[config.mk]
export PLATFORM = ihp-sg13g2
export DESIGN_NAME = axis_pkt_gen_flat
export DESIGN_NICKNAME = d
export VERILOG_FILES = /design/src/rtl/axis_pkt_gen_if.sv /design/src/rtl/axis_pkt_gen.sv /design/src/flat_wrapper.sv
export SDC_FILE = /design/constraint.sdc
export NUM_CORES = 1
export LEC_CHECK = 0
export BUFFER_PORTS_ARGS = -buffer_cell sg13g2_buf_2
export CORE_MARGIN = 24
export CORE_UTILIZATION = 60
export CTS_CLUSTER_SIZE = 6
export DETAILED_ROUTE_END_ITERATION = 12
export GPL_ROUTABILITY_DRIVEN = 1
export PLACE_DENSITY_LB_ADDON = 0.05
export SKIP_CTS_REPAIR_TIMING = 1
export SYNTH_ARGS = -nofsm -noshare
export SYNTH_HDL_FRONTEND = slang
export SYNTH_SLANG_ARGS = --single-unit
[constraint.sdc]
create_clock -name m_aclk -period 6.25 [get_ports m_aclk]
set_input_delay 1.25 -clock m_aclk [delete_from_list [all_inputs] [get_ports m_aclk]]
set_output_delay 1.25 -clock m_aclk [all_outputs]
set_load 0.05 [all_outputs]
[src/rtl/axis_pkt_gen_if.sv]
// AXI4-Stream bundle between the packet generator (master) and its sink (slave).
interface axis_pkt_gen_if #(
    parameter int TDATA_WIDTH = 64
);
    localparam int BYTES = TDATA_WIDTH / 8;

    logic                   tvalid;
    logic                   tready;
    logic [TDATA_WIDTH-1:0] tdata;
    logic [BYTES-1:0]       tkeep;
    logic                   tlast;

    modport master (output tvalid, output tdata, output tkeep, output tlast, input tready);
    modport slave  (input tvalid, input tdata, input tkeep, input tlast, output tready);
endinterface

[src/rtl/axis_pkt_gen.sv]
// AXI4-Stream burst generator: pkt_num packets of pkt_len bytes carrying a byte ramp,
// separated by gap_cycles idle cycles, with graceful stop and full backpressure support.
module axis_pkt_gen #(
    parameter int TDATA_WIDTH = 64,
    parameter int LEN_WIDTH   = 16,
    parameter int GAP_WIDTH   = 8
) (
    input  logic                 m_aclk,
    input  logic                 m_aresetn,
    input  logic                 start,
    input  logic                 stop,
    input  logic [LEN_WIDTH-1:0] pkt_len,
    input  logic [15:0]          pkt_num,
    input  logic [GAP_WIDTH-1:0] gap_cycles,
    axis_pkt_gen_if.master       m_axis,
    output logic                 busy,
    output logic                 done,
    output logic [15:0]          pkt_cnt
);
    localparam int                   BYTES    = TDATA_WIDTH / 8;
    localparam logic [7:0]           BYTES8   = 8'(BYTES);
    localparam logic [LEN_WIDTH-1:0] BYTES_L  = LEN_WIDTH'(BYTES);
    localparam logic [LEN_WIDTH-1:0] LEN_ONE  = LEN_WIDTH'(1);
    localparam logic [LEN_WIDTH-1:0] LEN_ZERO = LEN_WIDTH'(0);
    localparam logic [GAP_WIDTH-1:0] GAP_ONE  = GAP_WIDTH'(1);
    localparam logic [GAP_WIDTH-1:0] GAP_ZERO = GAP_WIDTH'(0);

    typedef enum logic [1:0] {
        ST_IDLE = 2'd0,
        ST_SEND = 2'd1,
        ST_GAP  = 2'd2,
        ST_FIN  = 2'd3
    } state_t;

    // Keep mask of the final beat: low (len mod BYTES) lanes, or all lanes on an exact fit.
    function automatic logic [BYTES-1:0] last_keep(input logic [LEN_WIDTH-1:0] len);
        logic [LEN_WIDTH-1:0] rem;
        logic [BYTES-1:0]     keep;
        rem = len % BYTES_L;
        for (int k = 0; k < BYTES; k++) begin
            keep[k] = (rem == LEN_ZERO) || (LEN_WIDTH'(k) < rem);
        end
        return keep;
    endfunction

    function automatic logic [TDATA_WIDTH-1:0] ramp_data(input logic [7:0] base,
                                                         input logic [BYTES-1:0] keep);
        logic [TDATA_WIDTH-1:0] data;
        for (int k = 0; k < BYTES; k++) begin
            data[8*k +: 8] = keep[k] ? (base + 8'(k)) : 8'd0;
        end
        return data;
    endfunction

    state_t                 r_state, w_state;
    logic [15:0]            r_num, w_num;
    logic [GAP_WIDTH-1:0]   r_gap, w_gap, r_gap_cnt, w_gap_cnt;
    logic [LEN_WIDTH-1:0]   r_last_idx, w_last_idx, r_beat, w_beat;
    logic [BYTES-1:0]       r_last_keep, w_last_keep;
    logic [15:0]            r_pkt_cnt, w_pkt_cnt;
    logic                   r_stop_pend, w_stop_pend;
    logic                   r_tvalid, w_tvalid, r_tlast, r_busy, w_busy, r_done, w_done;
    logic [TDATA_WIDTH-1:0] r_tdata;
    logic [BYTES-1:0]       r_tkeep;

    logic                   w_load;
    logic [7:0]             w_sel_pkt;
    logic [LEN_WIDTH-1:0]   w_sel_beat, w_sel_last_idx;
    logic [BYTES-1:0]       w_sel_last_keep;
    logic [LEN_WIDTH-1:0]   w_in_last_idx;
    logic [BYTES-1:0]       w_in_last_keep;
    logic                   w_beat_last;
    logic [BYTES-1:0]       w_beat_keep;
    logic [7:0]             w_beat_base;
    logic [TDATA_WIDTH-1:0] w_beat_data;
    logic [15:0]            w_cnt_inc;
    logic                   w_accept, w_stop;

    assign w_in_last_idx  = (pkt_len - LEN_ONE) / BYTES_L;
    assign w_in_last_keep = last_keep(pkt_len);
    assign w_cnt_inc      = r_pkt_cnt + 16'd1;
    assign w_accept       = r_tvalid & m_axis.tready;
    assign w_stop         = r_stop_pend | stop;

    // The beat selected by the FSM is formatted here and captured only when w_load is set.
    assign w_beat_last = (w_sel_beat == w_sel_last_idx);
    assign w_beat_keep = w_beat_last ? w_sel_last_keep : {BYTES{1'b1}};
    assign w_beat_base = w_sel_pkt + (8'(w_sel_beat) * BYTES8);
    assign w_beat_data = ramp_data(w_beat_base, w_beat_keep);

    // Next-state and next-output decode; everything holds unless a branch overrides it.
    always_comb begin
        w_state         = r_state;
        w_num           = r_num;
        w_gap           = r_gap;
        w_gap_cnt       = r_gap_cnt;
        w_last_idx      = r_last_idx;
        w_last_keep     = r_last_keep;
        w_beat          = r_beat;
        w_pkt_cnt       = r_pkt_cnt;
        w_stop_pend     = r_stop_pend | (r_busy & stop);
        w_tvalid        = r_tvalid;
        w_busy          = r_busy;
        w_done          = 1'b0;
        w_load          = 1'b0;
        w_sel_pkt       = r_pkt_cnt[7:0];
        w_sel_beat      = r_beat;
        w_sel_last_idx  = r_last_idx;
        w_sel_last_keep = r_last_keep;
        case (r_state)
            ST_IDLE: begin
                if (start) begin
                    w_num       = pkt_num;
                    w_gap       = gap_cycles;
                    w_last_idx  = w_in_last_idx;
                    w_last_keep = w_in_last_keep;
                    w_beat      = LEN_ZERO;
                    w_pkt_cnt   = 16'd0;
                    w_stop_pend = 1'b0;
                    if ((pkt_len != LEN_ZERO) && (pkt_num != 16'd0)) begin
                        w_state         = ST_SEND;
                        w_busy          = 1'b1;
                        w_tvalid        = 1'b1;
                        w_load          = 1'b1;
                        w_sel_pkt       = 8'd0;
                        w_sel_beat      = LEN_ZERO;
                        w_sel_last_idx  = w_in_last_idx;
                        w_sel_last_keep = w_in_last_keep;
                    end else begin
                        w_state = ST_FIN;
                        w_done  = 1'b1;
                    end
                end else begin
                    w_state = ST_IDLE;
                end
            end
            ST_SEND: begin
                if (w_accept && r_tlast) begin
                    w_pkt_cnt = w_cnt_inc;
                    if ((w_cnt_inc == r_num) || w_stop) begin
                        w_state  = ST_FIN;
                        w_done   = 1'b1;
                        w_busy   = 1'b0;
                        w_tvalid = 1'b0;
                    end else if (r_gap != GAP_ZERO) begin
                        w_state   = ST_GAP;
                        w_gap_cnt = r_gap;
                        w_tvalid  = 1'b0;
                    end else begin
                        w_beat     = LEN_ZERO;
                        w_load     = 1'b1;
                        w_sel_pkt  = w_cnt_inc[7:0];
                        w_sel_beat = LEN_ZERO;
                    end
                end else if (w_accept) begin
                    w_beat     = r_beat + LEN_ONE;
                    w_load     = 1'b1;
                    w_sel_beat = r_beat + LEN_ONE;
                end else begin
                    w_state = ST_SEND;
                end
            end
            ST_GAP: begin
                if (w_stop) begin
                    w_state = ST_FIN;
                    w_done  = 1'b1;
                    w_busy  = 1'b0;
                end else if (r_gap_cnt == GAP_ONE) begin
                    w_state    = ST_SEND;
                    w_tvalid   = 1'b1;
                    w_beat     = LEN_ZERO;
                    w_load     = 1'b1;
                    w_sel_beat = LEN_ZERO;
                end else begin
                    w_gap_cnt = r_gap_cnt - GAP_ONE;
                end
            end
            ST_FIN: begin
                w_state     = ST_IDLE;
                w_busy      = 1'b0;
                w_stop_pend = 1'b0;
            end
            default: begin
                w_state  = ST_IDLE;
                w_tvalid = 1'b0;
                w_busy   = 1'b0;
            end
        endcase
    end

    // State and output registers; the beat payload changes only when a new beat is loaded.
    always_ff @(posedge m_aclk or negedge m_aresetn) begin
        if (!m_aresetn) begin
            r_state     <= ST_IDLE;
            r_num       <= 16'd0;
            r_gap       <= GAP_ZERO;
            r_gap_cnt   <= GAP_ZERO;
            r_last_idx  <= LEN_ZERO;
            r_last_keep <= {BYTES{1'b0}};
            r_beat      <= LEN_ZERO;
            r_pkt_cnt   <= 16'd0;
            r_stop_pend <= 1'b0;
            r_tvalid    <= 1'b0;
            r_tlast     <= 1'b0;
            r_tdata     <= {TDATA_WIDTH{1'b0}};
            r_tkeep     <= {BYTES{1'b0}};
            r_busy      <= 1'b0;
            r_done      <= 1'b0;
        end else begin
            r_state     <= w_state;
            r_num       <= w_num;
            r_gap       <= w_gap;
            r_gap_cnt   <= w_gap_cnt;
            r_last_idx  <= w_last_idx;
            r_last_keep <= w_last_keep;
            r_beat      <= w_beat;
            r_pkt_cnt   <= w_pkt_cnt;
            r_stop_pend <= w_stop_pend;
            r_tvalid    <= w_tvalid;
            r_busy      <= w_busy;
            r_done      <= w_done;
            if (w_load) begin
                r_tdata <= w_beat_data;
                r_tkeep <= w_beat_keep;
                r_tlast <= w_beat_last;
            end
        end
    end

    assign m_axis.tvalid = r_tvalid;
    assign m_axis.tdata  = r_tdata;
    assign m_axis.tkeep  = r_tkeep;
    assign m_axis.tlast  = r_tlast;
    assign busy          = r_busy;
    assign done          = r_done;
    assign pkt_cnt       = r_pkt_cnt;
endmodule
[src/flat_wrapper.sv]
// flat-port wrapper written by rule: the top's interface ports become plain ports
module axis_pkt_gen_flat 
#(
    parameter int TDATA_WIDTH = 64,
    parameter int LEN_WIDTH   = 16,
    parameter int GAP_WIDTH   = 8
)
  (m_aclk, m_aresetn, start, stop, pkt_len, pkt_num, gap_cycles, busy, done, pkt_cnt, m_axis_tvalid, m_axis_tdata, m_axis_tkeep, m_axis_tlast, m_axis_tready);
  axis_pkt_gen_if #(.TDATA_WIDTH(TDATA_WIDTH)) m_axis_i ();
  input  logic m_aclk;
  input  logic m_aresetn;
  input  logic start;
  input  logic stop;
  input  logic [LEN_WIDTH-1:0] pkt_len;
  input  logic [15:0] pkt_num;
  input  logic [GAP_WIDTH-1:0] gap_cycles;
  output logic busy;
  output logic done;
  output logic [15:0] pkt_cnt;
  output wire logic [$bits(m_axis_i.tvalid)-1:0] m_axis_tvalid;
  output wire logic [$bits(m_axis_i.tdata)-1:0] m_axis_tdata;
  output wire logic [$bits(m_axis_i.tkeep)-1:0] m_axis_tkeep;
  output wire logic [$bits(m_axis_i.tlast)-1:0] m_axis_tlast;
  input wire logic [$bits(m_axis_i.tready)-1:0] m_axis_tready;
  assign m_axis_tvalid = m_axis_i.tvalid;
  assign m_axis_tdata = m_axis_i.tdata;
  assign m_axis_tkeep = m_axis_i.tkeep;
  assign m_axis_tlast = m_axis_i.tlast;
  assign m_axis_i.tready = m_axis_tready;
  axis_pkt_gen #(.TDATA_WIDTH(TDATA_WIDTH), .LEN_WIDTH(LEN_WIDTH), .GAP_WIDTH(GAP_WIDTH)) u_core (.m_aclk(m_aclk), .m_aresetn(m_aresetn), .start(start), .stop(stop), .pkt_len(pkt_len), .pkt_num(pkt_num), .gap_cycles(gap_cycles), .m_axis(m_axis_i), .busy(busy), .done(done), .pkt_cnt(pkt_cnt));
endmodule
==> results of run 1 <==
==> worst paths after layout <==
check                                      start                      end  slack [ns]  cells after the start
min in group asynchronous              m_aresetn        u_core.r_beat[12]        1.15                      1
min                        u_core.r_last_keep[2]    u_core.r_last_keep[2]        0.28                      2
max in group asynchronous              m_aresetn        u_core.pkt_cnt[1]        3.80                      6
max reg2reg                    u_core.pkt_cnt[7]  u_core.m_axis.tdata[15]        1.79                     14
max                            u_core.pkt_cnt[7]  u_core.m_axis.tdata[15]        1.79                     14
min reg2reg                u_core.r_last_keep[2]    u_core.r_last_keep[2]        0.28                      2
==> layer usage <==
metal   wire, um  track usage [%]  vias up
Metal4      2255           0.1954        9
Metal5        33                0        -
Metal1         -                -     5043
Metal3     19730            17.78      400
Metal2     21270            27.17     4781
==> state kept, by name, summed over array words and instances (netlist names) <==
name and cells:
u_core.pkt_cnt 16, u_core.m_axis.tkeep 8, u_core.m_axis.tlast 1, u_core.r_last_keep 8, u_core.r_gap_cnt 8, u_core.r_gap 8, u_core.r_num 16, u_core.done 1
u_core.r_last_idx 13, u_core.r_stop_pend 1, u_core.m_axis.tdata 64, u_core.busy 1, u_core.m_axis.tvalid 1, u_core.r_state 2, u_core.r_beat 16
==> final cells by class <==
class	instances	area, um2	share of cell area (%)
repair buffers	247	2039	9.415
clock inverters	4	21.77	0.1005
clock buffers	49	1504	6.944
multi-input cells	961	9761	45.07
inverters	55	299.4	1.382
flip-flops and latches	164	8034	37.09
==> worst max-delay path, cell delays in order, from the launching register on <==
cell and delay [ns]:
dfrbpq_1 0.28, nand4_1 0.39, nor2_1 0.31, mux2_1 0.22, a221oi_1 0.43, nand4_1 0.56
a21oi_1 0.31, buf_1 0.23, a21o_1 0.15, nand4_1 0.18, nor4_2 0.34, nand4_1 0.42
nand2_1 0.29, or4_1 0.14, nand4_1 0.09
==> through the flow <==
step	hold slack [ns]	cells	worst slack, ns	utilization, %	total power [W]
finish	0.2822	1480	1.794	69.58	0.003865
global route	0.2965	1480	1.435	69.58	0.004016
CTS	0.2826	1480	1.879	69.58	0.003877
detailed placement	0.2749	1427	1.460	64.68	0.002763
global placement	0.2720	1427	1.635	64.68	0.002750
floorplan	0.2634	1313	2.508	-	0.002467
==> Yosys cell counts <==
library cell  count
xor2_1           19
and3_1           12
buf_2            18
nand2_2           3
nand3b_1          6
and2_1           37
buf_8             7
xnor2_1          43
or4_1            11
and4_1            7
a221oi_1         19
a22oi_1          42
nor4_1           25
nand3_1          44
or2_1            13
mux2_1           43
nor2_2            1
or3_1             9
nand4_1          42
a21o_2            1
nor2b_1          16
a21o_1           40
inv_1            55
nor3_2            2
nor2_1           94
nor3_1           40
nor4_2            3
mux4_1            1
buf_1            99
nand2b_1         14
buf_4             9
nand2_1         138
a21oi_1          65
o21ai_1         171
dfrbpq_1        164
==> power by group through the flow <==
stage | Sequential (W) | Combinational [W] | Clock (W)
6_report | 0.00179 | 0.000971 | 0.00111
5_1_grt | 0.00180 | 0.00105 | 0.00117
4_1_cts | 0.00179 | 0.000976 | 0.00112
3_5_place_dp | 0.00179 | 0.000969 | 0
3_3_place_gp | 0.00179 | 0.000959 | 0
2_1_floorplan | 0.00204 | 0.000430 | 0
==> cell families after synthesis <==
| logic type | count (synthesis) | share of synthesized area (%) |
|---|---|---|
| mux | 44 | 4.246 |
| xor+xnor | 62 | 4.670 |
| buf+inv | 188 | 7.664 |
| flops | 164 | 41.69 |
| compound gates | 338 | 17.62 |
| simple gates | 517 | 24.11 |
==> placed cells by master, fill, tap and decap left out, types with 3 or more instances in the layout <==
master	instances
nand2_1	138
xor2_1	19
and2_1	37
nand3_1	44
buf_2	136
a21o_1	40
xnor2_1	43
inv_1	59
nand4_1	42
or2_1	13
and3_1	12
nor4_1	25
or4_1	11
o21ai_1	171
and4_1	7
nand3b_1	6
nor2b_1	16
mux2_1	43
a22oi_1	42
nor2_1	94
dfrbpq_1	164
buf_16	16
nand2b_1	14
nand2_2	3
buf_8	33
nor3_1	40
buf_1	111
a21oi_1	65
or3_1	9
a221oi_1	19
nor4_2	3
==> results by group, run 1 <==
Die
  • IO Count: 137
  • N_taps: 0
  • Std-Cell Rows: 46
  • Die Y: 227.2 um
  • Die Area: 0.05163 mm2
  • Core footprint: 0.03113 mm2
  • Initial Utilization: 61.91%
  • Die X: 227.2 um

STA
  • Slew headroom: 77.75%
  • Max-fanout violation count: 1
  • Max Transition Viols Final: 0
  • Final setup fails: 0
  • Fin crit period: 4.456 ns
  • Final Hold Fails: 0
  • TNS Setup: 0 ns
  • Clock skew: 0.02393 ns
  • Unrepaired setup endpoints after global routing: false
  • Worst Tran Pin Value: 0.5578 ns
  • Fin crit share: 71.30%
  • Fmax: 224.4 MHz

Placement
  • Dpl hpwl: 34230 um
  • Post-DP Area: 0.02013 mm2
  • Number of buffers added on ports: 136
  • Gp weighted congestion: 0.5654

Run status
  • Run status: finished with violations
  • Failing checks: max-fanout violations

Final layout
  • Design Area, Final: 0.02166 mm2
  • Synthesis-to-layout area growth: 12.39%
  • NumNets Final: 1523
  • Antenna cell count: 0
  • Proportion of layout cells with a drive suffix above 1: 13.18%
  • Fill count: 1529

Clock network
  • Clock buffer depth: 3
  • Cts bufs inserted: 49
  • CTS tree: done
  • Clock latency on the worst-skew pair: 0.39 ns
  • Htree depth: 5
  • Sink Count: 164
  • Clock root cell: buf_8
  • Reg clk slew, reported paths: 0.03 ns

Synthesis
  • Synth warn: 1
  • Netlist cell types: 35
  • Netlist Area Pre-Place: 0.01927 mm2
  • Syn_area_per_cell: 14.68 um2
  • Synth top area share: 41.69%
  • Sequential area share after synthesis: 41.69%
  • Post-Synthesis Cells: 1313
  • Syn Nets: 1358
  • Cell taking the most area after synthesis: dfrbpq_1
  • Yosys reg bits: 164
  • Ranking of synthesized cells by area: dfrbpq_1 42%, o21ai_1 8.0%, nand2_1 5.2%, mux2_1 4.0%, buf_1 3.7%

Setup path
  • Required time of the critical path: 6.51 ns
  • Type of the worst setup path: flop to flop
  • Crit-path max FO: 8
  • CP Data Arrival Time: 4.71 ns
  • Crit start category: flop
  • Setup crit end kind: flop

Routing
  • Antenna viol nets, final: 0
  • DR vias/cell: 6.914
  • Detailed-route via count: 10230
  • DRT Pass-1 Iters: 4
  • Remaining DRCs: 0
  • Routed wire length: 43290 um
  • Post-DR wirelength/cell: 29.25 um
  • Drt initial violations: 802

Power and ir drop
  • Leakage Power: 720.0 nW
  • Part of the power in combinational logic: 25.1%
  • Worst VDD drop: 4.263 mV
  • Sw Ratio: 28.52%
  • Power per cell area: 178.4 mW/mm2
  • Int Power: 0.002762 W
  • Share of power burned in registers: 46.2%
  • Clock power share: 28.7%
  • Switching power total: 0.001102 W

Global routing
  • Vias in the first global route: 10030
  • Initial antenna violation count: 0
  • Overall Global Routing Usage: 11.04%
  • First-pass GRT wire length: 67210 um
  • Grt total ovfl: 0
  • Largest net degree at the start of global routing: 17

Worst hold path
  • HP Class: flop to flop

Job
  • Max-cap violations: 0
No activity file was read; power rests on OpenSTA's default activity.
==> run 2: changes to the inputs <==
--- a/config.mk
+++ b/config.mk
@@ -7,7 +7,7 @@
 export LEC_CHECK = 0
 export BUFFER_PORTS_ARGS = -buffer_cell sg13g2_buf_2
 export CORE_MARGIN = 24
-export CORE_UTILIZATION = 60
+export CORE_UTILIZATION = 54
 export CTS_CLUSTER_SIZE = 6
 export DETAILED_ROUTE_END_ITERATION = 12
 export GPL_ROUTABILITY_DRIVEN = 1
==> constraint.sdc (replaced) <==
create_clock -name m_aclk -period 4 [get_ports m_aclk]
set_input_delay 0.8 -clock m_aclk [delete_from_list [all_inputs] [get_ports m_aclk]]
set_output_delay 0.8 -clock m_aclk [all_outputs]
set_load 0.05 [all_outputs]
==> run 2 against run 1 <==
The flow still finishes with violations (max-fanout violations). Clock skew fell by 0.0041 ns. Maximum frequency rose by 21%. Design area rose by 1.2%. Flip-flop and latch count did not move. Total power rose by 57%. Sequential power rose by 56%. Combinational power rose by 58%. Largest cell class unchanged.
==> results by group, run 2 (synthesis gave the netlist of run 1 again) <==
Setup path
  • Type of the worst setup path: flop to flop
  • Most frequent CP cell: buf_1
  • Slowest CP cell: nand4_1
  • R2R Path Start: u_core.pkt_cnt[4]
  • Crit-path max FO: 8
  • Reg2reg path depth: 16
  • CP Depth: 16
  • CP bufs+invs: 3
  • Crit start category: flop
  • Required time of the critical path: 4.24 ns
  • Crit-path cells: nand4_1 > nor4_1 > mux2_1 > nor3_1 > and4_1 > buf_1 > a21o_1 > a22oi_1 > buf_1 > a221oi_1 > nand2_1 > a21o_1 > a22oi_1 > buf_1 > or4_1 > nand4_1
  • Setup crit end kind: flop
  • Delay-heaviest family, CP: simple AND/OR/NAND/NOR gates
  • Critical path origin: u_core.pkt_cnt[4]
  • CP Data Arrival Time: 3.92 ns
  • CP peak stage delay: 0.38 ns

Die
  • Die Y: 236.9 um
  • IO Count: 137
  • Die X: 236.9 um
  • Die Area: 0.05613 mm2
  • Core footprint: 0.03494 mm2
  • N_taps: 0
  • Initial Utilization: 55.16%
  • Std-Cell Rows: 49

STA
  • Max-fanout violation count: 1
  • Final Hold Fails: 0
  • Final setup fails: 0
  • Fmax: 272.2 MHz
  • Max Transition Viols Final: 0
  • Fin crit share: 91.83%
  • TNS Setup: 0 ns
  • Worst Tran Pin Value: 0.4694 ns
  • Fin crit period: 3.673 ns
  • Clock skew: 0.01982 ns
  • Slew headroom: 81.28%
  • Unrepaired setup endpoints after global routing: false

Run status
  • Run status: finished with violations
  • Failing checks: max-fanout violations

Clock network
  • Htree depth: 5
  • Clock root cell: buf_8
  • Reg clk slew, reported paths: 0.03 ns
  • Cts bufs inserted: 49
  • CTS tree: done
  • Sink Count: 164
  • Clock buffer depth: 3
  • Clock latency on the worst-skew pair: 0.38 ns

Worst hold path
  • HP Start: u_core.r_last_keep[0]
  • HP Class: flop to flop
  • Hold Crit Depth: 1

Routing
  • Detailed-route via count: 10190
  • DR vias/cell: 6.724
  • DRT Pass-1 Iters: 5
  • Antenna viol nets, final: 0
  • Drt initial violations: 601
  • Post-DR wirelength/cell: 29.49 um
  • Remaining DRCs: 0
  • Routed wire length: 44710 um

Global routing
  • Largest net degree at the start of global routing: 17
  • Grt total ovfl: 0
  • Vias in the first global route: 10100
  • First-pass GRT wire length: 68200 um
  • Overall Global Routing Usage: 10.39%
  • Initial antenna violation count: 0

Final layout
  • Synthesis-to-layout area growth: 13.76%
  • NumNets Final: 1559
  • Proportion of layout cells with a drive suffix above 1: 12.99%
  • Max reg flops: 64
  • Fill count: 1869
  • Multi-input logic area: 0.009761 mm2
  • Antenna cell count: 0
  • Fin util: 62.75%
  • Register area: 0.008034 mm2
  • Most common cell after layout, fill and taps aside: o21ai_1
  • Most frequent cells in the layout: 171 x o21ai_1, 164 x dfrbpq_1, 145 x buf_1

Placement
  • Gp weighted congestion: 0.5264
  • Number of buffers added on ports: 136
  • Dpl hpwl: 35750 um

Power and ir drop
  • Leakage Power: 935.4 nW
  • Worst VDD drop: 12.69 mV
  • Power per cell area: 276.4 mW/mm2

Job
  • Max-cap violations: 0
==> run 2: changes by cell type in the layout (fill, tap and decap cells not counted), sizes merged <==
cell,before,now
buf,296,332
==> run 2: report_power, final <==
part	internal, W	total [W]	switching [W]
clock network	0.00119	0.00174	0.000548
logic	0.000487	0.00153	0.00104
registers	0.00265	0.00279	0.000142
total	0.00433	0.00606	0.00173
==> run 2: layout make-up <==
cell class | instances | share of cell area (%)
multi-input combinational | 961 | 44.52
clock buffer | 49 | 6.860
inverter | 55 | 1.365
clock inverter | 4 | 0.09930
sequential | 164 | 36.64
timing repair buffer | 283 | 10.51
==> run 2: worst paths after layout <==
kind / end / slack (ns)
setup / recovery: u_core.m_axis.tdata[23] / 0.33
hold / removal: u_core.r_last_keep[0] / 0.28
setup reg to reg: u_core.m_axis.tdata[23] / 0.33
hold reg to reg: u_core.r_last_keep[0] / 0.28
max in group asynchronous: u_core.m_axis.tdata[4] / 2.32
min in group asynchronous: u_core.m_axis.tdata[6] / 0.82
==> run 2: stage by stage <==
stage,hold WS [ns],power [W],instances,instance area (um2),worst slack (ns)
floorplan,0.2634,0.003855,1313,19270,0.7078
global placement,0.2723,0.004327,1463,20400,0.2358
detailed placement,0.2765,0.004343,1463,20400,0.1837
CTS,0.2834,0.006087,1516,21930,0.3547
global route,0.2927,0.006298,1516,21930,0.009563
finish,0.2790,0.006059,1516,21930,0.3268
==> run 2: metal layers <==
metal / GRT usage [%] / vias up / routed length, um
Metal1: - / 5120 / -
Metal2: 25.25 / 4776 / 22120
Metal3: 17.05 / 296 / 20770
Metal4: 0.1332 / 2 / 1806
Metal5: 0 / - / 12
==> run 3: changes to the inputs <==
--- a/config.mk
+++ b/config.mk
@@ -7,7 +7,7 @@
 export LEC_CHECK = 0
 export BUFFER_PORTS_ARGS = -buffer_cell sg13g2_buf_2
 export CORE_MARGIN = 24
-export CORE_UTILIZATION = 54
+export CORE_UTILIZATION = 32
 export CTS_CLUSTER_SIZE = 6
 export DETAILED_ROUTE_END_ITERATION = 12
 export GPL_ROUTABILITY_DRIVEN = 1
==> run 3 against run 2 <==
The run still ends with max-fanout violations unresolved. Hold slack got worse by 0.00069 ns. Largest cell class unchanged. Wire length increased by 15%. Clock skew decreased by 0.0056 ns. Critical endpoint is now u_core.m_axis.tdata[47]. Global-route usage is 2.6 points lower. Design area up 1.8%. Utilization shrank 25 points. Final cell count up 2.0%. Maximum frequency increased by 0.96%. Clock power is 3% higher.
==> results by group, run 3 (synthesis gave the netlist of run 1 again) <==
STA
  • TNS Setup: 0 ns
  • Clock skew: 0.01422 ns
  • Final setup fails: 0
  • Max Transition Viols Final: 0
  • Slew headroom: 82.86%
  • Final Hold Fails: 0
  • Fin crit period: 3.638 ns
  • Worst Tran Pin Value: 0.4298 ns
  • Unrepaired setup endpoints after global routing: false
  • Fin crit share: 90.95%
  • Fmax: 274.9 MHz
  • Max-fanout violation count: 1

Routing
  • Metal4 wire len: 1101 um
  • Remaining DRCs: 0
  • Antenna viol nets, final: 0
  • DRT Pass-1 Iters: 7
  • Routed wire length: 51310 um
  • Detailed-route via count: 10120
  • WL Metal3: 24740 um
  • Drt initial violations: 470
  • Wl on Metal2: 25470 um
  • DR vias/cell: 6.543
  • Post-DR wirelength/cell: 33.17 um

Setup path
  • Crit-path cells: nand4_1 > buf_2 > nor4_2 > buf_1 > or4_1 > nand4_1 > and4_1 > buf_1 > o21ai_1 > o21ai_1 > buf_8 > o21ai_1 > buf_1 > a22oi_1 > o21ai_1 > nand2_1 > buf_1 > mux2_1 > nand4_1
  • CP Data Arrival Time: 3.88 ns
  • R2r endpoint: u_core.m_axis.tdata[47]
  • Internal reg-to-reg setup slack: 0.36 ns
  • Crit start category: flop
  • Reg2reg path depth: 19
  • Type of the worst setup path: flop to flop
  • R2R Path Start: u_core.pkt_cnt[3]
  • CP peak stage delay: 0.30 ns
  • Slowest CP cell: nand4_1
  • Setup crit end kind: flop
  • Crit-path max FO: 6
  • Required time of the critical path: 4.24 ns

Placement
  • Inst Count DP: 1487
  • Post-DP Area: 0.02073 mm2
  • Number of buffers added on ports: 136
  • Gp weighted congestion: 0.4934
  • Dpl hpwl: 40910 um

Final layout
  • NumNets Final: 1590
  • Fill count: 3895
  • Proportion of layout cells with a drive suffix above 1: 13.77%
  • Antenna cell count: 0
  • Synthesis-to-layout area growth: 15.77%
  • Most frequent cells in the layout: 171 x o21ai_1, 164 x dfrbpq_1, 160 x buf_1
  • Design Area, Final: 0.02231 mm2
  • Cell Count, Final, Fillers Out: 1547
  • Max reg flops: 64
  • Most common cell after layout, fill and taps aside: o21ai_1
  • Fin util: 37.60%

Power and ir drop
  • Switching power total: 0.001810 W
  • Clock power share: 28.9%
  • Leakage Power: 2414 nW
  • Worst VDD drop: 4.455 mV
  • Sw Ratio: 29.22%
  • Int Power: 0.004381 W
  • Part of the power in combinational logic: 25.9%
  • Share of power burned in registers: 45.1%
  • Power per cell area: 277.6 mW/mm2

Worst hold path
  • Hold EP: u_core.m_axis.tdata[1]
  • HP Class: flop to flop
  • Hold Crit Depth: 2
  • HP Start: u_core.m_axis.tdata[1]

Run status
  • Failing checks: max-fanout violations
  • Run status: finished with violations

Global routing
  • Initial antenna violation count: 0
  • Vias in the first global route: 10700
  • First-pass GRT wire length: 76670 um
  • Metal4 Usage GRT: 0%
  • Largest net degree at the start of global routing: 17
  • Metal2 GRT Util: 18.00%
  • Overall Global Routing Usage: 7.790%
  • GRT busiest layer: Metal2
  • Grt total ovfl: 0
  • GR Layer Usage Metal3: 13.56%

Clock network
  • Clock root cell: buf_8
  • Cts bufs inserted: 49
  • Htree depth: 5
  • Reg clk slew, reported paths: 0.03 ns
  • Clock buffer depth: 3
  • Clock latency on the worst-skew pair: 0.38 ns
  • CTS tree: done
  • Sink Count: 164

Die
  • Core footprint: 0.05934 mm2
  • N_taps: 0
  • Die Area: 0.08609 mm2
  • IO Count: 137
  • Die X: 293.4 um
  • Die Y: 293.4 um
  • Initial Utilization: 32.48%
  • Std-Cell Rows: 64

Job
  • Max-cap violations: 0
[run 3: cell count changes in the layout (fill, tap and decap cells not counted), sizes merged]
cell	delta
buf	+31
[run 3: critical path: cells and delay by family, from the launching register on]
kind,cells,cell delay (ns)
AND/OR/NAND/NOR,7,1.45
flip-flops,1,0.25
buffers and inverters,6,0.92
AO/OA/AOI/OAI,5,0.71
multiplexers,1,0.16
[run 3: cell type report]
class / count / area [um2] / area share, %
Multi-Input combinational cell: 961 / 9761 / 43.75
Sequential cell: 164 / 8034 / 36.01
Clock inverter: 4 / 21.77 / 0.09758
Timing Repair Buffer: 314 / 2691 / 12.06
Clock buffer: 49 / 1504 / 6.741
Inverter: 55 / 299.4 / 1.342
[run 3: how the worst max path moves through the flow]
stage                                 start                 endpoint  cells past startpoint
after global placement           pkt_len[1]  u_core.m_axis.tdata[47]                     17
after global routing      u_core.pkt_cnt[3]  u_core.m_axis.tdata[15]                     17
after detailed placement         pkt_len[1]  u_core.m_axis.tdata[39]                     17
after floorplan                  pkt_len[1]  u_core.m_axis.tdata[47]                     18
final                     u_core.pkt_cnt[3]  u_core.m_axis.tdata[47]                     19
after CTS                 u_core.pkt_cnt[6]  u_core.m_axis.tdata[15]                     17
[run 3: through the flow]
stage                     setup WS [ns]  total power, W  hold slack [ns]
after floorplan                  0.7078        0.003855           0.2634
after global placement           0.1610        0.004456           0.2730
after detailed placement         0.1674        0.004456           0.2765
after CTS                        0.2294        0.006263           0.2839
after global routing            0.03478        0.006484           0.2924
final                            0.3618        0.006193           0.2783
[run 3: power groups by stage]
stage	clock, W	sequential, W	combinational (W)
after floorplan	0	0.00318	0.000672
after detailed placement	0	0.00282	0.00163
after global placement	0	0.00282	0.00163
final	0.00179	0.00280	0.00161
after global routing	0.00190	0.00283	0.00176
after CTS	0.00182	0.00280	0.00164
[run 3: per-layer routing]
layer	up-vias	part of all wire, %
Metal1	5182	-
Metal2	4784	50
Metal3	154	48
Metal4	2	2.1
Metal5	-	0.0058
